This design was run with a modified .lib file in place of the original IHP SG13G2 PDK's. Gate delays, capacitances and power were changed (see the excerpt below), so these are not the results of the original IHP SG13G2. The PDK's .lef, .gds and wire RC files are unchanged.

File: config.mk
export PLATFORM = ihp-sg13g2
export DESIGN_NAME = matmul_gen
export DESIGN_NICKNAME = d
export VERILOG_FILES = /design/src/rtl/matmul_pkg.sv /design/src/rtl/matmul_mac.sv /design/src/rtl/matmul_gen.sv
export SDC_FILE = /design/constraint.sdc
export NUM_CORES = 2
export LEC_CHECK = 0
export BUFFER_PORTS_ARGS = -buffer_cell sg13g2_buf_4
export CAP_MARGIN = 20
export CORE_MARGIN = 25
export CORE_UTILIZATION = 35
export DETAILED_ROUTE_END_ITERATION = 8
export LIB_FILES = /design/modified/sg13g2_stdcell_typ_1p20V_25C.lib
export SYNTH_ARGS = -nofsm -noshare
export SYNTH_HDL_FRONTEND = slang
export SYNTH_SLANG_ARGS = --single-unit
File: constraint.sdc
create_clock -name clk -period 15.1 [get_ports clk]
set_input_delay 3.775 -clock clk [delete_from_list [all_inputs] [get_ports clk]]
set_output_delay 3.775 -clock clk [all_outputs]
set_load 0.05 [all_outputs]
File: src/rtl/matmul_pkg.sv
// Shared definitions for the matrix-multiply engine: issue FSM states and the mode-bit layout.
package matmul_pkg;

    typedef enum logic [2:0] {
        S_IDLE     = 3'd0,
        S_RD_C     = 3'd1,
        S_RD_AB    = 3'd2,
        S_WAIT_ACC = 3'd3,
        S_WR_C     = 3'd4,
        S_DONE     = 3'd5
    } state_t;

    typedef struct packed {
        logic sgn;  // operands and seed are two's complement
        logic bt;   // B held transposed in memory
        logic acc;  // accumulate onto existing C
    } mode_t;

endpackage

File: src/rtl/matmul_mac.sv
// Pairs returned read beats (optional C seed, then A/B) and accumulates the products for one C element.
// Captures one beat per cycle with no backpressure; results are valid once o_seed_ok and o_pairs reach K.
module matmul_mac
    import matmul_pkg::*;
#(
    parameter int MEM_DW   = 32,
    parameter int PREC     = 16,
    parameter int ACC_W    = 40,
    parameter int DIM_BITS = 16
) (
    input  logic                clk,
    input  logic                rst,
    input  logic                i_clr,
    input  logic                i_seed,
    input  logic                i_sgn,
    input  logic                i_active,
    input  logic                i_rdata_vld,
    input  logic [MEM_DW-1:0]   i_rdata,
    output logic                o_seed_ok,
    output logic [DIM_BITS-1:0] o_pairs,
    output logic [MEM_DW-1:0]   o_wdata
);

    logic [ACC_W-1:0]      r_acc;
    logic [PREC-1:0]       r_a_op;
    logic [DIM_BITS-1:0]   r_pairs;
    logic                  r_need_seed;
    logic                  r_beat_b;

    logic signed [PREC:0]     w_a_ext;
    logic signed [PREC:0]     w_b_ext;
    logic signed [2*PREC+1:0] w_prod;
    logic signed [MEM_DW:0]   w_seed_ext;
    logic [ACC_W-1:0]         w_prod_acc;
    logic [ACC_W-1:0]         w_seed;

    // One extra bit per operand lets a single signed multiplier serve both modes.
    assign w_a_ext    = {i_sgn & r_a_op[PREC-1], r_a_op};
    assign w_b_ext    = {i_sgn & i_rdata[PREC-1], i_rdata[PREC-1:0]};
    assign w_prod     = w_a_ext * w_b_ext;
    assign w_prod_acc = ACC_W'(w_prod);
    assign w_seed_ext = {i_sgn & i_rdata[MEM_DW-1], i_rdata};
    assign w_seed     = ACC_W'(w_seed_ext);

    always_ff @(posedge clk or posedge rst) begin
        if (rst) begin
            r_acc       <= '0;
            r_a_op      <= '0;
            r_pairs     <= '0;
            r_need_seed <= 1'b0;
            r_beat_b    <= 1'b0;
        end else if (i_clr) begin
            r_acc       <= '0;
            r_pairs     <= '0;
            r_need_seed <= i_seed;
            r_beat_b    <= 1'b0;
        end else if (i_active && i_rdata_vld) begin
            if (r_need_seed) begin
                r_acc       <= w_seed;
                r_need_seed <= 1'b0;
            end else if (!r_beat_b) begin
                r_a_op   <= i_rdata[PREC-1:0];
                r_beat_b <= 1'b1;
            end else begin
                r_acc    <= r_acc + w_prod_acc;
                r_pairs  <= r_pairs + DIM_BITS'(1);
                r_beat_b <= 1'b0;
            end
        end
    end

    assign o_seed_ok = !r_need_seed && !r_beat_b;
    assign o_pairs   = r_pairs;

    generate
        if (ACC_W >= MEM_DW) begin : g_wd_trunc
            assign o_wdata = r_acc[MEM_DW-1:0];
        end else begin : g_wd_zext
            assign o_wdata = {{(MEM_DW-ACC_W){1'b0}}, r_acc};
        end
    endgenerate

endmodule

File: src/rtl/matmul_gen.sv
// Memory-driven C = [C +] A*B engine: issue FSM and incremental address generation around matmul_mac.
// One request in flight at the interface; a request holds until granted, sm_ena low stalls new issue only.
module matmul_gen
    import matmul_pkg::*;
#(
    parameter int MEM_AW   = 16,
    parameter int MEM_DW   = 32,
    parameter int DIM_BITS = 16,
    parameter int PREC     = 16,
    parameter int ACC_W    = 40
) (
    input  logic                clk,
    input  logic                rst,
    input  logic                go,
    input  logic                sm_ena,
    input  logic                mode_signed,
    input  logic                mode_bt,
    input  logic                mode_acc,
    input  logic [MEM_AW-1:0]   aBASE,
    input  logic [MEM_AW-1:0]   bBASE,
    input  logic [MEM_AW-1:0]   cBASE,
    input  logic [DIM_BITS-1:0] aSTRIDE,
    input  logic [DIM_BITS-1:0] bSTRIDE,
    input  logic [DIM_BITS-1:0] cSTRIDE,
    input  logic [DIM_BITS-1:0] dimM,
    input  logic [DIM_BITS-1:0] dimN,
    input  logic [DIM_BITS-1:0] dimK,
    output logic                mem_req,
    output logic                mem_write,
    output logic [MEM_AW-1:0]   mem_addr,
    output logic [MEM_DW-1:0]   mem_wdata,
    input  logic                mem_gnt,
    input  logic                mem_rdata_vld,
    input  logic [MEM_DW-1:0]   mem_rdata,
    output logic                busy,
    output logic                done
);

    state_t                r_state, w_state_nxt;
    mode_t                 r_mode;
    logic [DIM_BITS-1:0]   r_dim_m, r_dim_n, r_dim_k;
    logic [DIM_BITS-1:0]   r_i, r_j, r_k;
    logic [MEM_AW-1:0]     r_a_stride, r_b_stride, r_c_stride, r_b_base;
    logic [MEM_AW-1:0]     r_a_row, r_a_addr, r_b_col, r_b_addr, r_c_row, r_c_addr;
    logic                  r_sel_b, r_pend, r_zero;

    logic                  w_want, w_wr, w_gnt, w_start, w_clr, w_seed_ok, w_mac_done;
    logic                  w_last_i, w_last_j, w_last_k;
    logic [MEM_AW-1:0]     w_addr, w_b_kstep, w_b_jstep;
    logic [DIM_BITS-1:0]   w_pairs;
    logic [MEM_DW-1:0]     w_wdata;

    assign w_start    = (r_state == S_IDLE) && go && sm_ena;
    assign w_gnt      = mem_req && mem_gnt;
    assign w_last_i   = (r_i == r_dim_m - DIM_BITS'(1));
    assign w_last_j   = (r_j == r_dim_n - DIM_BITS'(1));
    assign w_last_k   = (r_k == r_dim_k - DIM_BITS'(1));
    assign w_b_kstep  = r_mode.bt ? MEM_AW'(1) : r_b_stride;
    assign w_b_jstep  = r_mode.bt ? r_b_stride : MEM_AW'(1);
    assign w_mac_done = w_seed_ok && (w_pairs == r_dim_k);
    assign w_clr      = w_start || (w_gnt && (r_state == S_WR_C));

    // Request content depends only on registered state so it stays put while stalled.
    always_comb begin
        w_want = 1'b0;
        w_wr   = 1'b0;
        w_addr = '0;
        case (r_state)
            S_RD_C: begin
                w_want = !r_zero && r_mode.acc;
                w_addr = r_c_addr;
            end
            S_RD_AB: begin
                w_want = (r_dim_k != '0);
                w_addr = r_sel_b ? r_b_addr : r_a_addr;
            end
            S_WR_C: begin
                w_want = 1'b1;
                w_wr   = 1'b1;
                w_addr = r_c_addr;
            end
            default: ;
        endcase
    end

    always_comb begin
        w_state_nxt = r_state;
        case (r_state)
            S_IDLE:     if (w_start) w_state_nxt = S_RD_C;
            S_RD_C: begin
                if (r_zero)             w_state_nxt = S_DONE;
                else if (!r_mode.acc)   w_state_nxt = S_RD_AB;
                else if (w_gnt)         w_state_nxt = S_RD_AB;
            end
            S_RD_AB: begin
                if (r_dim_k == '0)                  w_state_nxt = S_WAIT_ACC;
                else if (w_gnt && r_sel_b && w_last_k) w_state_nxt = S_WAIT_ACC;
            end
            S_WAIT_ACC: if (w_mac_done) w_state_nxt = S_WR_C;
            S_WR_C: begin
                if (w_gnt) begin
                    if (w_last_i && w_last_j) w_state_nxt = S_DONE;
                    else                      w_state_nxt = r_mode.acc ? S_RD_C : S_RD_AB;
                end
            end
            S_DONE:     w_state_nxt = S_IDLE;
            default:    w_state_nxt = S_IDLE;
        endcase
        if (!sm_ena && !w_gnt) w_state_nxt = r_state;
    end

    always_ff @(posedge clk or posedge rst) begin
        if (rst) r_state <= S_IDLE;
        else     r_state <= w_state_nxt;
    end

    always_ff @(posedge clk or posedge rst) begin
        if (rst) begin
            r_mode     <= '0;
            r_dim_m    <= '0;
            r_dim_n    <= '0;
            r_dim_k    <= '0;
            r_i        <= '0;
            r_j        <= '0;
            r_k        <= '0;
            r_a_stride <= '0;
            r_b_stride <= '0;
            r_c_stride <= '0;
            r_b_base   <= '0;
            r_a_row    <= '0;
            r_a_addr   <= '0;
            r_b_col    <= '0;
            r_b_addr   <= '0;
            r_c_row    <= '0;
            r_c_addr   <= '0;
            r_sel_b    <= 1'b0;
            r_pend     <= 1'b0;
            r_zero     <= 1'b0;
        end else begin
            r_pend <= mem_req && !mem_gnt;
            if (w_start) begin
                r_mode     <= '{sgn: mode_signed, bt: mode_bt, acc: mode_acc};
                r_dim_m    <= dimM;
                r_dim_n    <= dimN;
                r_dim_k    <= dimK;
                r_zero     <= (dimM == '0) || (dimN == '0);
                r_a_stride <= MEM_AW'(aSTRIDE);
                r_b_stride <= MEM_AW'(bSTRIDE);
                r_c_stride <= MEM_AW'(cSTRIDE);
                r_b_base   <= bBASE;
                r_a_row    <= aBASE;
                r_a_addr   <= aBASE;
                r_b_col    <= bBASE;
                r_b_addr   <= bBASE;
                r_c_row    <= cBASE;
                r_c_addr   <= cBASE;
                r_i        <= '0;
                r_j        <= '0;
                r_k        <= '0;
                r_sel_b    <= 1'b0;
            end
            if (w_gnt && (r_state == S_RD_AB)) begin
                r_sel_b <= !r_sel_b;
                if (r_sel_b) begin
                    r_k      <= r_k + DIM_BITS'(1);
                    r_a_addr <= r_a_addr + MEM_AW'(1);
                    r_b_addr <= r_b_addr + w_b_kstep;
                end
            end
            // Step to the next C element: j inner, i outer; A/B pointers rewind to row/column starts.
            if (w_gnt && (r_state == S_WR_C)) begin
                r_k     <= '0;
                r_sel_b <= 1'b0;
                if (w_last_j) begin
                    r_j      <= '0;
                    r_i      <= r_i + DIM_BITS'(1);
                    r_a_row  <= r_a_row + r_a_stride;
                    r_a_addr <= r_a_row + r_a_stride;
                    r_c_row  <= r_c_row + r_c_stride;
                    r_c_addr <= r_c_row + r_c_stride;
                    r_b_col  <= r_b_base;
                    r_b_addr <= r_b_base;
                end else begin
                    r_j      <= r_j + DIM_BITS'(1);
                    r_a_addr <= r_a_row;
                    r_c_addr <= r_c_addr + MEM_AW'(1);
                    r_b_col  <= r_b_col + w_b_jstep;
                    r_b_addr <= r_b_col + w_b_jstep;
                end
            end
        end
    end

    matmul_mac #(
        .MEM_DW   (MEM_DW),
        .PREC     (PREC),
        .ACC_W    (ACC_W),
        .DIM_BITS (DIM_BITS)
    ) u_mac (
        .clk         (clk),
        .rst         (rst),
        .i_clr       (w_clr),
        .i_seed      (w_start ? mode_acc : r_mode.acc),
        .i_sgn       (r_mode.sgn),
        .i_active    (r_state != S_IDLE),
        .i_rdata_vld (mem_rdata_vld),
        .i_rdata     (mem_rdata),
        .o_seed_ok   (w_seed_ok),
        .o_pairs     (w_pairs),
        .o_wdata     (w_wdata)
    );

    assign mem_req   = w_want && (sm_ena || r_pend);
    assign mem_write = mem_req && w_wr;
    assign mem_addr  = mem_req ? w_addr : '0;
    assign mem_wdata = (mem_req && w_wr) ? w_wdata : '0;
    assign busy      = (r_state != S_IDLE) && (r_state != S_DONE);
    assign done      = (r_state == S_DONE);

endmodule

File: ihp-sg13g2_excerpts/config.mk
# Excerpt of ihp-sg13g2/config.mk
# A value set with ?= is a default, which the design's own settings replace.
export DONT_USE_CELLS += \
sg13g2_lgcp_1 \
sg13g2_sighold \
sg13g2_slgcp_1 \
sg13g2_dfrbp_2
export IO_PLACER_V ?= Metal2
export IO_PLACER_H ?= Metal3
export CORE_MARGIN ?= 17.5
export PLACE_DENSITY ?= 0.65
export MIN_ROUTING_LAYER    ?= Metal2
export MAX_ROUTING_LAYER    ?= Metal5
File: ihp-sg13g2_excerpts/tech.lef
# Excerpt of ihp-sg13g2/lef/sg13g2_tech.lef
LAYER Metal1
  TYPE ROUTING ;
  DIRECTION HORIZONTAL ;
  PITCH 0.42 ;
  WIDTH 0.16 ;
END Metal1
LAYER Metal2
  TYPE ROUTING ;
  DIRECTION VERTICAL ;
  PITCH 0.48 ;
  WIDTH 0.20 ;
END Metal2
LAYER Metal3
  TYPE ROUTING ;
  DIRECTION HORIZONTAL ;
  PITCH 0.42 ;
  WIDTH 0.20 ;
END Metal3
LAYER Metal4
  TYPE ROUTING ;
  DIRECTION VERTICAL ;
  PITCH 0.48 ;
  WIDTH 0.20 ;
END Metal4
LAYER Metal5
  TYPE ROUTING ;
  DIRECTION HORIZONTAL ;
  PITCH 0.42 ;
  WIDTH 0.20 ;
END Metal5
# Excerpt of ihp-sg13g2/lef/sg13g2_stdcell.lef
SITE CoreSite
  CLASS CORE ;
  SIZE 0.48 BY 3.78 ;
END CoreSite
File: ihp-sg13g2_excerpts/setRC.tcl
# Excerpt of ihp-sg13g2/setRC.tcl
# Resistance in kohm and capacitance in pF, per um of wire. Final timing uses extracted values instead.
set_layer_rc -layer Metal2 -resistance 2.53519E-03 -capacitance 1.69121E-04
set_layer_rc -layer Metal3 -resistance 1.54329E-03 -capacitance 1.82832E-04
set_layer_rc -layer Metal4 -resistance 6.31424E-04 -capacitance 1.66454E-04
set_layer_rc -layer Metal5 -resistance 6.84051E-04 -capacitance 8.57431E-05
set_wire_rc -signal -resistance 2.07259E-03 -capacitance 1.73072E-04
set_wire_rc -clock -resistance 2.48603E-03 -capacitance 1.44812E-04
File: ihp-sg13g2_excerpts/modified/cells.lib
/* modified .lib: these are not the original PDK's values */
/* Excerpt of the modified library that the flow read. It holds, for a selection of cell families,
   the type with the most total area after synthesis. It also covers part of the worst setup path
   after synthesis. Delay tables are given for some arcs of that path, cut to the rows and columns
   near its slews and loads. Where several tables fit an arc's edges, the slowest sets its delay;
   tables that set no delay on this path are left out. Further tables are examples, with their first
   few index points only. Everything else is left out. */
/* /design/modified/sg13g2_stdcell_typ_1p20V_25C.lib (modified) */
library (sg13g2_stdcell_typ_1p20V_25C) {
  delay_model : table_lookup;
  capacitive_load_unit (1,pf);
  leakage_power_unit : "1pW";
  time_unit : "1ns";
  voltage_unit : "1V";
  input_threshold_pct_fall : 50;
  input_threshold_pct_rise : 50;
  nom_voltage : 1.2;
  output_threshold_pct_fall : 50;
  output_threshold_pct_rise : 50;
  slew_lower_threshold_pct_fall : 20;
  slew_lower_threshold_pct_rise : 20;
  slew_upper_threshold_pct_fall : 80;
  slew_upper_threshold_pct_rise : 80;
  power_lut_template (POWER_7x7ds1) {
    variable_1 : input_transition_time;
    variable_2 : total_output_net_capacitance;
  }
  lu_table_template (TIMING_DELAY_7x7ds1) {
    variable_1 : input_net_transition;
    variable_2 : total_output_net_capacitance;
  }
  power_lut_template (passive_POWER_7x1ds1) {
    variable_1 : input_transition_time;
  }
  cell (sg13g2_a21oi_1) {
    area : 9.072;
    cell_leakage_power : 59.528;
    pin (Y) {
      direction : "output";
      function : "!((A1*A2)+B1)";
    }
    pin (A1) {
      direction : "input";
      capacitance : 0.00310434;
    }
    pin (A2) {
      direction : "input";
      capacitance : 0.00314097;
    }
    pin (B1) {
      direction : "input";
      capacitance : 0.00296464;
    }
  }
  cell (sg13g2_a221oi_1) {
    area : 14.5152;
    pin (Y) {
      direction : "output";
      function : "!((A1*A2)+(B1*B2)+C1)";
      timing () {
        related_pin : "B2";
        timing_sense : negative_unate;
        timing_type : combinational;
        when : "(A1 * !A2 * B1 * !C1)";
        cell_rise (TIMING_DELAY_7x7ds1) {
          index_1 ("0.0186, 0.0966");
          index_2 ("0.001, 0.0234, 0.039");
          values ( \
            "0.122363, 0.349866, 0.506334", \
            "0.155344, 0.384853, 0.541701" \
          );
        }
      }
    }
    pin (A1) {
      direction : "input";
      capacitance : 0.00305555;
    }
    pin (A2) {
      direction : "input";
      capacitance : 0.00309254;
    }
    pin (B1) {
      direction : "input";
      capacitance : 0.00301227;
    }
    pin (B2) {
      direction : "input";
      capacitance : 0.00311121;
    }
    pin (C1) {
      direction : "input";
      capacitance : 0.00294158;
    }
  }
  cell (sg13g2_and2_1) {
    area : 9.072;
    cell_leakage_power : 127.977;
    pin (X) {
      direction : "output";
      function : "(A*B)";
      timing () {
        related_pin : "A";
        timing_sense : positive_unate;
        timing_type : combinational;
        cell_rise (TIMING_DELAY_7x7ds1) {
          index_1 ("0.0186, 0.0966, 0.174");
          index_2 ("0.001, 0.0234");
          values ( \
            "0.0769051, 0.156695", \
            "0.114245, 0.195164", \
            "0.138749, 0.220626" \
          );
        }
      }
    }
    pin (A) {
      direction : "input";
      capacitance : 0.00221203;
    }
    pin (B) {
      direction : "input";
      capacitance : 0.00220642;
    }
  }
  cell (sg13g2_buf_1) {
    area : 7.2576;
    cell_leakage_power : 103.698;
    pin (X) {
      direction : "output";
      function : "A";
    }
    pin (A) {
      direction : "input";
      capacitance : 0.00285187;
    }
  }
  cell (sg13g2_buf_2) {
    area : 9.072;
    pin (X) {
      direction : "output";
      function : "A";
      timing () {
        related_pin : "A";
        timing_sense : positive_unate;
        timing_type : combinational;
        cell_rise (TIMING_DELAY_7x7ds1) {
          index_1 ("0.0186, 0.0966, 0.174, 0.3294");
          index_2 ("0.001, 0.0468, 0.078");
          values ( \
            "0.0493401, 0.111058, 0.149571", \
            "0.0822874, 0.144956, 0.183427", \
            "0.103605, 0.167578, 0.206107", \
            "0.134457, 0.202151, 0.240053" \
          );
        }
      }
    }
    pin (A) {
      direction : "input";
      capacitance : 0.00330027;
    }
  }
  cell (sg13g2_dfrbpq_1) {
    area : 48.9888;
    cell_leakage_power : 336.941;
    pin (Q) {
      direction : "output";
      function : "IQ";
      timing () {
        related_pin : "CLK";
        timing_sense : non_unate;
        timing_type : rising_edge;
        cell_rise (TIMING_DELAY_7x7ds1) {
          index_1 ("0.0186, 0.0966, 0.174");
          index_2 ("0.001, 0.0234");
          values ( \
            "0.117234, 0.166167", \
            "0.145412, 0.194776", \
            "0.164664, 0.213938" \
          );
        }
      }
    }
    pin (CLK) {
      direction : "input";
      capacitance : 0.00318513;
      internal_power () {
        rise_power (passive_POWER_7x1ds1) {
          index_1 ("0.0186, 0.0966, 0.174");
          values ( \
            "0.0164597, 0.0158841, 0.0159235" \
          );
        }
      }
    }
    pin (D) {
      direction : "input";
      capacitance : 0.00163256;
    }
    pin (RESET_B) {
      direction : "input";
      capacitance : 0.00584966;
    }
    ff (IQ,IQN) {
      clear : "RESET_B'";
      clocked_on : "CLK";
      next_state : "D";
    }
  }
  cell (sg13g2_inv_1) {
    area : 5.4432;
    cell_leakage_power : 38.432;
    pin (Y) {
      direction : "output";
      function : "!(A)";
      timing () {
        related_pin : "A";
        timing_sense : negative_unate;
        timing_type : combinational;
        cell_fall (TIMING_DELAY_7x7ds1) {
          index_1 ("0.0966, 0.174");
          index_2 ("0.001, 0.0234");
          values ( \
            "0.025001, 0.0742455", \
            "0.0317563, 0.0956938" \
          );
        }
      }
    }
    pin (A) {
      direction : "input";
      capacitance : 0.00240866;
    }
  }
  cell (sg13g2_mux2_1) {
    area : 18.144;
    cell_leakage_power : 246.339;
    pin (X) {
      direction : "output";
      function : "(!S*A0)+(S*A1)";
      timing () {
        related_pin : "S";
        timing_sense : negative_unate;
        timing_type : combinational;
        when : "(A0 * !A1)";
        cell_fall (TIMING_DELAY_7x7ds1) {
          index_1 ("0.0186, 0.0966");
          index_2 ("0.001, 0.0234, 0.039");
          values ( \
            "0.133063, 0.196497, 0.231179", \
            "0.165112, 0.228477, 0.263276" \
          );
        }
      }
    }
    pin (A0) {
      direction : "input";
      capacitance : 0.00233566;
    }
    pin (A1) {
      direction : "input";
      capacitance : 0.00242307;
    }
    pin (S) {
      direction : "input";
      capacitance : 0.00424226;
    }
  }
  cell (sg13g2_nand2_1) {
    area : 7.2576;
    cell_leakage_power : 65.8089;
    pin (Y) {
      direction : "output";
      function : "!(A*B)";
    }
    pin (A) {
      direction : "input";
      capacitance : 0.00346312;
    }
    pin (B) {
      direction : "input";
      capacitance : 0.00357374;
    }
  }
  cell (sg13g2_nand3b_1) {
    area : 12.7008;
    pin (Y) {
      direction : "output";
      function : "!(!A_N*B*C)";
      timing () {
        related_pin : "A_N";
        timing_sense : positive_unate;
        timing_type : combinational;
        cell_rise (TIMING_DELAY_7x7ds1) {
          index_1 ("0.0186, 0.0966, 0.174");
          index_2 ("0.001, 0.0234");
          values ( \
            "0.0439263, 0.0956", \
            "0.0706776, 0.122858", \
            "0.0876664, 0.1402" \
          );
        }
      }
    }
    pin (A_N) {
      direction : "input";
      capacitance : 0.00266707;
    }
    pin (B) {
      direction : "input";
      capacitance : 0.00356771;
    }
    pin (C) {
      direction : "input";
      capacitance : 0.00358781;
    }
  }
  cell (sg13g2_nor2_1) {
    area : 7.2576;
    cell_leakage_power : 63.0219;
    pin (Y) {
      direction : "output";
      function : "!(A+B)";
    }
    pin (A) {
      direction : "input";
      capacitance : 0.0031319;
    }
    pin (B) {
      direction : "input";
      capacitance : 0.00300663;
    }
  }
  cell (sg13g2_nor4_2) {
    area : 21.7728;
    pin (Y) {
      direction : "output";
      function : "!(A+B+C+D)";
      timing () {
        related_pin : "A";
        timing_sense : negative_unate;
        timing_type : combinational;
        cell_rise (TIMING_DELAY_7x7ds1) {
          index_1 ("0.0966, 0.174");
          index_2 ("0.001, 0.0468");
          values ( \
            "0.0860958, 0.259636", \
            "0.0965878, 0.271942" \
          );
        }
      }
    }
    pin (A) {
      direction : "input";
      capacitance : 0.00593165;
    }
    pin (B) {
      direction : "input";
      capacitance : 0.00588867;
    }
    pin (C) {
      direction : "input";
      capacitance : 0.00584222;
    }
    pin (D) {
      direction : "input";
      capacitance : 0.00569999;
    }
  }
  cell (sg13g2_o21ai_1) {
    area : 9.072;
    cell_leakage_power : 105.111;
    pin (Y) {
      direction : "output";
      function : "!((A1+A2)*B1)";
      timing () {
        related_pin : "B1";
        timing_sense : negative_unate;
        timing_type : combinational;
        when : "(!A1 * A2)";
        cell_fall (TIMING_DELAY_7x7ds1) {
          index_1 ("0.0186, 0.0966, 0.174");
          index_2 ("0.001, 0.0234");
          values ( \
            "0.0296165, 0.121658", \
            "0.0497791, 0.159958", \
            "0.0604858, 0.192698" \
          );
        }
      }
      internal_power () {
        related_pin : "B1";
        rise_power (POWER_7x7ds1) {
          index_1 ("0.0186, 0.0966");
          index_2 ("0.001, 0.0234, 0.039");
          values ( \
            "0.00170888, 0.00222709, 0.0022194", \
            "0.00155412, 0.00198893, 0.00202825" \
          );
        }
      }
    }
    pin (A1) {
      direction : "input";
      capacitance : 0.0034727;
    }
    pin (A2) {
      direction : "input";
      capacitance : 0.00344082;
    }
    pin (B1) {
      direction : "input";
      capacitance : 0.00330592;
    }
  }
  cell (sg13g2_or2_1) {
    area : 9.072;
    cell_leakage_power : 74.6817;
    pin (X) {
      direction : "output";
      function : "(A+B)";
    }
    pin (A) {
      direction : "input";
      capacitance : 0.00301187;
    }
    pin (B) {
      direction : "input";
      capacitance : 0.00280249;
    }
  }
  cell (sg13g2_or3_1) {
    area : 12.7008;
    pin (X) {
      direction : "output";
      function : "(A+B+C)";
      timing () {
        related_pin : "A";
        timing_sense : positive_unate;
        timing_type : combinational;
        cell_fall (TIMING_DELAY_7x7ds1) {
          index_1 ("0.0186, 0.0966, 0.174");
          index_2 ("0.001, 0.0234");
          values ( \
            "0.101053, 0.158011", \
            "0.121579, 0.178655", \
            "0.135909, 0.193883" \
          );
        }
      }
    }
    pin (A) {
      direction : "input";
      capacitance : 0.00316496;
    }
    pin (B) {
      direction : "input";
      capacitance : 0.00308371;
    }
    pin (C) {
      direction : "input";
      capacitance : 0.00293176;
    }
  }
  cell (sg13g2_xnor2_1) {
    area : 14.5152;
    cell_leakage_power : 132.442;
    pin (Y) {
      direction : "output";
      function : "!(A^B)";
      timing () {
        related_pin : "A";
        timing_sense : non_unate;
        timing_type : combinational;
        cell_rise (TIMING_DELAY_7x7ds1) {
          index_1 ("0.0186, 0.0966");
          index_2 ("0.001, 0.0234");
          values ( \
            "0.0397092, 0.136083", \
            "0.0598146, 0.159566" \
          );
        }
      }
      internal_power () {
        related_pin : "B";
        rise_power (POWER_7x7ds1) {
          index_1 ("0.0186, 0.0966");
          index_2 ("0.001, 0.0234, 0.039");
          values ( \
            "0.0143979, 0.0143381, 0.0140114", \
            "0.0137876, 0.014073, 0.0140036" \
          );
        }
      }
    }
    pin (A) {
      direction : "input";
      capacitance : 0.0059591;
    }
    pin (B) {
      direction : "input";
      capacitance : 0.00539361;
    }
  }
}
# results with the modified .lib
# Yosys cells after proc, flatten, opt, wreduce, memory -nomap -nowiden
# Cells that the tools add are included.
dict set report word_totals {
  rom_bits 0
  wordCells 178
  register_bits 339
  in_bits 185
  latchBits 0
  output_inout_bits 52
  ram_bits 0
  mem_count 0
}
dict set report op_classes {
  reduce_logical 44
  order_cmp 0
  n_eq_ne 16
  mul 1
  bitwise 7
  n_mux 68
  add_sub_neg 14
  div 0
  shifts 0
}
# op count
set ops {}
lappend ops {{16-bit two-way mux} 39}
lappend ops {{40-bit two-way mux} 4}
lappend ops {{16-bit by 1-bit adder with 16-bit output (second input constant)} 6}
lappend ops {{16-bit adder} 4}
lappend ops {{16-bit == test} 4}
lappend ops {{16-bit logical NOT} 3}
lappend ops {{16-bit by 1-bit subtractor with 16-bit output (second input constant)} 3}
lappend ops {{40-bit adder} 1}
lappend ops {{17-bit by 17-bit multiplier with 34-bit output} 1}
lappend ops {{32-bit two-way mux} 1}
lappend ops {{16-bit one-hot mux with 2 select lines} 1}
lappend ops {{3-bit two-way mux} 9}
lappend ops {{1-bit logical AND} 17}
lappend ops {{16-bit nonzero test} 1}
lappend ops {{3-bit one-hot mux with 5 select lines} 1}
lappend ops {{1-bit two-way mux} 11}
lappend ops {{3-bit nonzero test} 3}
lappend ops {{1-bit logical NOT} 7}
lappend ops {{3-bit by 2-bit == test with 1-bit output (second input constant)} 2}
lappend ops {{3-bit == test (second input constant)} 2}
lappend ops {{2-bit != test (second input constant)} 3}
lappend ops {{3-bit != test (second input constant)} 2}
lappend ops {{6-bit AND reduction} 1}
lappend ops {{2-bit nonzero test} 3}
lappend ops {{other kinds (13)} 21}

# Longest topological paths before layout
dict set report logic_depth {
  word_depth 10
  mapped_depth 47
  ltp_nobuf 36
}

# By module
# Synthesis repeated with hierarchy kept, for this count alone.
dict set report hier_totals {
  cells_unflattened 5496
  hier_area_um2 68105.7
}
# mod seq_area_each_um2 area_per_inst_um2 cells_per_inst n_inst
set by_module_without_submodules {}
lappend by_module_without_submodules {matmul_gen 12982.0 34173.2 2410 1}
lappend by_module_without_submodules {matmul_mac 3233.3 33932.5 3086 1}

# Worst setup path before layout
# No wires, ideal clock.
dict set report synth_timing {
  path_kind {input -> register}
  startpoint {in mem_rdata[5]}
  endpoint {reg u_mac.r_acc[28]}
  setup_time_ps 88
  cell_stages 46
  arrival_time_ps 8274
  setup_slack_ps 6738
  path_cell_list {buf_8 -> buf_16 -> nand3b_1 -> o21ai_1 -> a221oi_1 -> buf_2 -> a21o_1 -> buf_2 -> xnor2_1 -> xnor2_1 -> buf_2 -> a21oi_2 -> or2_1 -> buf_4 -> a221oi_1 -> o21ai_1 -> a21o_1 -> buf_4 -> [10 not listed] -> and4_2 -> buf_8 -> a21oi_1 -> o21ai_1 -> buf_4 -> a221oi_1 -> nor4_2 -> a221oi_1 -> or3_1 -> a21oi_2 -> o21ai_1 -> a21oi_2 -> o21ai_1 -> a21oi_1 -> xnor2_1 -> mux2_1 -> a221oi_1 -> inv_1}
}
dict set report synth_via {
  elab_chain_cells 6
}
# item line_no
set synth_lines {}
lappend synth_lines {{start: declaration} matmul_gen.sv:34} ;# input logic [MEM_DW-1:0] mem_rdata,
lappend synth_lines {{17-bit by 17-bit multiplier with 34-bit output} matmul_mac.sv:40} ;# assign w_prod = w_a_ext * w_b_ext;
lappend synth_lines {{40-bit adder} matmul_mac.sv:65} ;# r_acc <= r_acc + w_prod_acc;
lappend synth_lines {{40-bit two-way mux} matmul_mac.sv:61} ;# end else if (!r_beat_b) begin
lappend synth_lines {{40-bit two-way mux} matmul_mac.sv:58} ;# if (r_need_seed) begin
lappend synth_lines {{40-bit two-way mux} matmul_mac.sv:57} ;# end else if (i_active && i_rdata_vld) begin
lappend synth_lines {{40-bit two-way mux} matmul_mac.sv:52} ;# end else if (i_clr) begin
lappend synth_lines {{end signal: assignment} matmul_mac.sv:59} ;# r_acc <= w_seed;
lappend synth_lines {{end signal: assignment} matmul_mac.sv:65}
lappend synth_lines {{end: declaration} matmul_mac.sv:24} ;# logic [ACC_W-1:0] r_acc;
# Every way passes these cells. The select of a mux whose other input is x is not followed.
# A chain may end at the register's enable or synchronous reset.

# Worst setup path after layout
dict set report layout_timing {
  startpoint {in mem_rdata[0]}
  endpoint {reg u_mac.r_acc[31]}
}
# The elaborated chain is that of the path after synthesis.

# Cells and area after synthesis, for the excerpt's cell types
# lib_cell count area_um2
set synth_cell_usage {}
lappend synth_cell_usage {dfrbpq_1 331 16215.3}
lappend synth_cell_usage {xnor2_1 544 7896.3}
lappend synth_cell_usage {o21ai_1 602 5461.3}
lappend synth_cell_usage {nand2_1 660 4790.0}
lappend synth_cell_usage {buf_1 444 3222.4}
lappend synth_cell_usage {nor2_1 433 3142.5}
lappend synth_cell_usage {mux2_1 159 2884.9}
lappend synth_cell_usage {a21oi_1 311 2821.4}
lappend synth_cell_usage {and2_1 206 1868.8}
lappend synth_cell_usage {a221oi_1 74 1074.1}
lappend synth_cell_usage {inv_1 191 1039.7}
lappend synth_cell_usage {or2_1 90 816.5}
lappend synth_cell_usage {buf_2 58 526.2}
lappend synth_cell_usage {nand3b_1 21 266.7}
lappend synth_cell_usage {or3_1 14 177.8}
lappend synth_cell_usage {nor4_2 2 43.5}
lappend synth_cell_usage {{types not in the excerpt (22)} 1141 13653.0}
lappend synth_cell_usage {{all cells} 5281 65900.5}

# Slew, load and delay along the worst setup path after synthesis
# No wires, ideal clock.
dict set report synth_launch {
  path_kind {input -> register}
  input_arrival_ns 3.7750
}
# lib_cell pins edges in_slew_ns output_load_pF arc_delay_ns out_arrival_ns
set synth_arcs {}
lappend synth_arcs {buf_8 {A -> X} {rise -> rise} 0.0000 0.0315 0.0517 3.8267}
lappend synth_arcs {buf_16 {A -> X} {rise -> rise} 0.0249 0.0359 0.0580 3.8847}
lappend synth_arcs {nand3b_1 {A_N -> Y} {rise -> rise} 0.0204 0.0034 0.0501 3.9348}
lappend synth_arcs {o21ai_1 {B1 -> Y} {rise -> fall} 0.0288 0.0030 0.0409 3.9756}
lappend synth_arcs {a221oi_1 {B2 -> Y} {fall -> rise} 0.0376 0.0034 0.1544 4.1300}
lappend synth_arcs {buf_2 {A -> X} {rise -> rise} 0.1281 0.0139 0.1087 4.2387}
lappend synth_arcs {a21o_1 {A2 -> X} {rise -> rise} 0.0388 0.0034 0.1148 4.3536}
lappend synth_arcs {buf_2 {A -> X} {rise -> rise} 0.0363 0.0186 0.0806 4.4342}
lappend synth_arcs {xnor2_1 {A -> Y} {rise -> rise} 0.0438 0.0108 0.0890 4.5232}
lappend synth_arcs {xnor2_1 {B -> Y} {rise -> rise} 0.0899 0.0034 0.0764 4.5996}
lappend synth_arcs {buf_2 {A -> X} {rise -> rise} 0.0508 0.0222 0.0917 4.6913}
lappend synth_arcs {a21oi_2 {B1 -> Y} {rise -> fall} 0.0502 0.0062 0.0402 4.7315}
lappend synth_arcs {{[22 not listed]} - - - - - -}
lappend synth_arcs {nor4_2 {A -> Y} {fall -> rise} 0.0970 0.0097 0.1190 7.1425}
lappend synth_arcs {a221oi_1 {B1 -> Y} {rise -> fall} 0.0934 0.0032 0.0981 7.2406}
lappend synth_arcs {or3_1 {A -> X} {fall -> fall} 0.0941 0.0060 0.1338 7.3744}
lappend synth_arcs {a21oi_2 {A1 -> Y} {fall -> rise} 0.0331 0.0128 0.0941 7.4684}
lappend synth_arcs {o21ai_1 {A2 -> Y} {rise -> fall} 0.0910 0.0062 0.0826 7.5511}
lappend synth_arcs {a21oi_2 {A2 -> Y} {fall -> rise} 0.0656 0.0134 0.1196 7.6707}
lappend synth_arcs {o21ai_1 {A2 -> Y} {rise -> fall} 0.0960 0.0091 0.0979 7.7686}
lappend synth_arcs {a21oi_1 {A2 -> Y} {fall -> rise} 0.0749 0.0054 0.1162 7.8848}
lappend synth_arcs {xnor2_1 {B -> Y} {rise -> rise} 0.0864 0.0043 0.0774 7.9622}
lappend synth_arcs {mux2_1 {S -> X} {rise -> fall} 0.0553 0.0030 0.1539 8.1161}
lappend synth_arcs {a221oi_1 {B1 -> Y} {fall -> rise} 0.0342 0.0024 0.1297 8.2458}
lappend synth_arcs {inv_1 {A -> Y} {rise -> fall} 0.1158 0.0016 0.0282 8.2740}
dict set report synth_capture {
  arrival_time_ns 8.2740
  required_ns 15.0120
  setup_slack_ns 6.7380
}

# results with the modified .lib
==> impl_results.md <==
* # resized after CTS at 0
* Final Cycle Share at approximately 61%
* PortBufs at 236
* Tap Count at 0
* Die area at 234,000 um^2
* Seq/Total Area, Yosys at around a quarter
* Critical-path maximum fanout at 8
* Residual DRC at 0
* I/O Pins at ~240
* DRT Pass-1 Iters at 5
* Vias per cell at about 6.5
* Cell Area, Synth at 65,900 um^2
* First-pass GRT wire length at about 240 mm
* Clk sinks at 331
* Core ar. at 187,000 um^2
* Root buf cell: buf_16
* Layout area overhead at 5.45%
* Filler cells at 12,200
* Register area at 16,200 um^2
* Area of the multi-input gates at 43,400 um^2
* Final net count at 5,576
* Slew Viols, Final at 0
* Row count at 114
* # Post-CTS Setup Buffers at 0
* Library cells used by synthesis at 38
* Total GRT Usage at 8.51%
* Clock Latency Late Sink at around 270 ps
* Routed WL at between 150 and 200 mm
* WL/cell at 29.6 um
* Max FFs per register at 32
* Setup crit end kind: flip-flop
* Worst slew pin tran at 513 ps
* Antenna viol nets, final at 0
* Largest family of logic cells by synthesized area: simple AND/OR/NAND/NOR gates
* Simple-Gate Fraction of Synth Area at 25.3%
* Final hold slack at 235 ps
* Initial antenna violation count at 0
* Max incr delay on CP at around 440 ps
* Vias at 35,100
* Setup TNS at 0 ps
* Fin crit period at 9240 ps
* Crit path top cell by count: o21ai_1
* Worst Path Arrival at ~9400 ps
* Pin count of the biggest net entering global routing at 9
* Maximum Capacitance Violations at 0
* RD Place Congestion at 0.526
* Mapped Cells at 5,281
* Ys Warns at 1
* Final hold vios at 0
* Setup Viol. Count Final at 0
* Most frequent cells in the layout: nand2_1, o21ai_1, xnor2_1, nor2_1, buf_1
* Worst-path clk slew at 20 ps
* Vias in the first global route at 34,600
* # diodes at 0
* Max-fanout violation count at 0
* CTS buffer count at 51
* Die width at 484 um
* Final clock skew at 11.0 ps
* CTS Hold Bufs at 0
* RSZ-0062 raised after global routing: false
* Status: complete, no violations
* Starting density of the core at 35.3%
* Most flops, register: u_mac.r_acc
* Worst slew margin at 79.5%
* Xor and xnor area share after synthesis at 16.6%
* Syn Nets at 5,466
* Detail Placement HPWL at between 100 and 150 mm
* Compound-Gate Fraction of Synth Area at 19.7%
* Worst path required time at 15,270 ps
* Max clock buf depth at 3
* Synthesized area per cell at 12.5 um^2
* Fmax at 108 MHz
* Hold Path Class: flip-flop to flip-flop
* WS Path Type: input port to flip-flop
* CTS tree: done
* H-tree depth at 3
* DR iter-0 viols at roughly 2,000
* Critical-path top delay cell: o21ai_1
* Final Util at 37.2%
* Multiplexer area fraction after synthesis at 4.38%
* Die H at a little under 500 um
* FF+latch count, synth at around 330
* CP Launch Type: input port
* Most common cell after layout, fill and taps aside: nand2_1
* Grt total ovfl at 0
* Layout cell share with drive strength beyond 1 at 6.10%
[metrics by stage]
step                      instances  cell area (um^2)  worst slack, ps
after floorplan                5281             65900             6740
after global placement         5338             66900             5810
after detailed placement       5338             66900             5690
after CTS                      5396             69500             5960
after global routing           5396             69500             5400
final                          5396             69500             5860
[worst paths after layout]
check                           slack (ps)  cells past startpoint                           to                   startpoint
worst max register to register        9020                     38  u_mac.r_acc[28]$_DFFE_PP0P_  u_mac.r_a_op[4]$_DFFE_PP0P_
worst max-delay path                  5860                     38  u_mac.r_acc[31]$_DFFE_PP0P_                 mem_rdata[0]
worst min-delay path                   240                      2        r_a_row[15]$_DFF_PP0_        r_a_row[15]$_DFF_PP0_
max in group asynchronous            10000                      8    r_a_stride[4]$_DFFE_PP0P_                          rst
min in group asynchronous             3920                      3           r_j[0]$_DFFE_PP0P_                          rst
worst min register to register         240                      2        r_a_row[15]$_DFF_PP0_        r_a_row[15]$_DFF_PP0_
[routing by layer]
layer   wire, um  vias up  part of all wire (%)  GRT usage, %
Metal5        19        -                 0.012             0
Metal3     79100      897                    49          15.3
Metal1         -    18000                     -             -
Metal2     75000    16200                    47          18.8
Metal4      5810        4                   3.6         0.174
[cell type report]
cell class                 instances  area share [%]
clock buffer                      57            3.72
clock inverter                     1          0.0261
inverter                         192            1.51
multi-input combinational       4197            62.5
sequential                       331            23.3
timing repair buffer             618            8.92
[cell families (layout without fill, tap and decap cells)]
group | Yosys count | after routing
simple gates | 1995 | 1995
xor+xnor | 754 | 754
compound gates | 1289 | 1289
buf+inv | 753 | 868
flops | 331 | 331
mux | 159 | 159
[critical path, delay by kind of cell]
kind	cells	cell delay [ps]
xor gates and xnor gates	1	90
and+or+nand+nor	6	730
AOI/OAI and AO/OA	28	4400
buffers and inverters	3	380
[Yosys cell counts, drive strengths merged]
| cell | n | share of area, % |
|---|---|---|
| and3 | 30 | 0.58 |
| nor2 | 433 | 4.8 |
| or4 | 1 | 0.022 |
| buf | 561 | 7.9 |
| mux2 | 159 | 4.4 |
| xnor2 | 544 | 12 |
| a21oi | 331 | 4.7 |
| nor2b | 73 | 1.0 |
| a22oi | 153 | 2.5 |
| nand3 | 125 | 1.7 |
| nand4 | 61 | 1.0 |
| or2 | 90 | 1.2 |
| inv | 192 | 1.6 |
| nor3 | 117 | 1.6 |
| and2 | 206 | 2.8 |
| nor4 | 26 | 0.46 |
| xor2 | 210 | 4.6 |
| a21o | 129 | 2.5 |
| nand2b | 116 | 1.6 |
| nand3b | 21 | 0.40 |
| or3 | 14 | 0.27 |
| a221oi | 74 | 1.6 |
| nand2 | 666 | 7.4 |
| o21ai | 602 | 8.3 |
| and4 | 16 | 0.36 |
| dfrbpq | 331 | 25 |
Power is not shown: default switching activity piles up to over one toggle a cycle in this logic, so the estimate is an artifact.
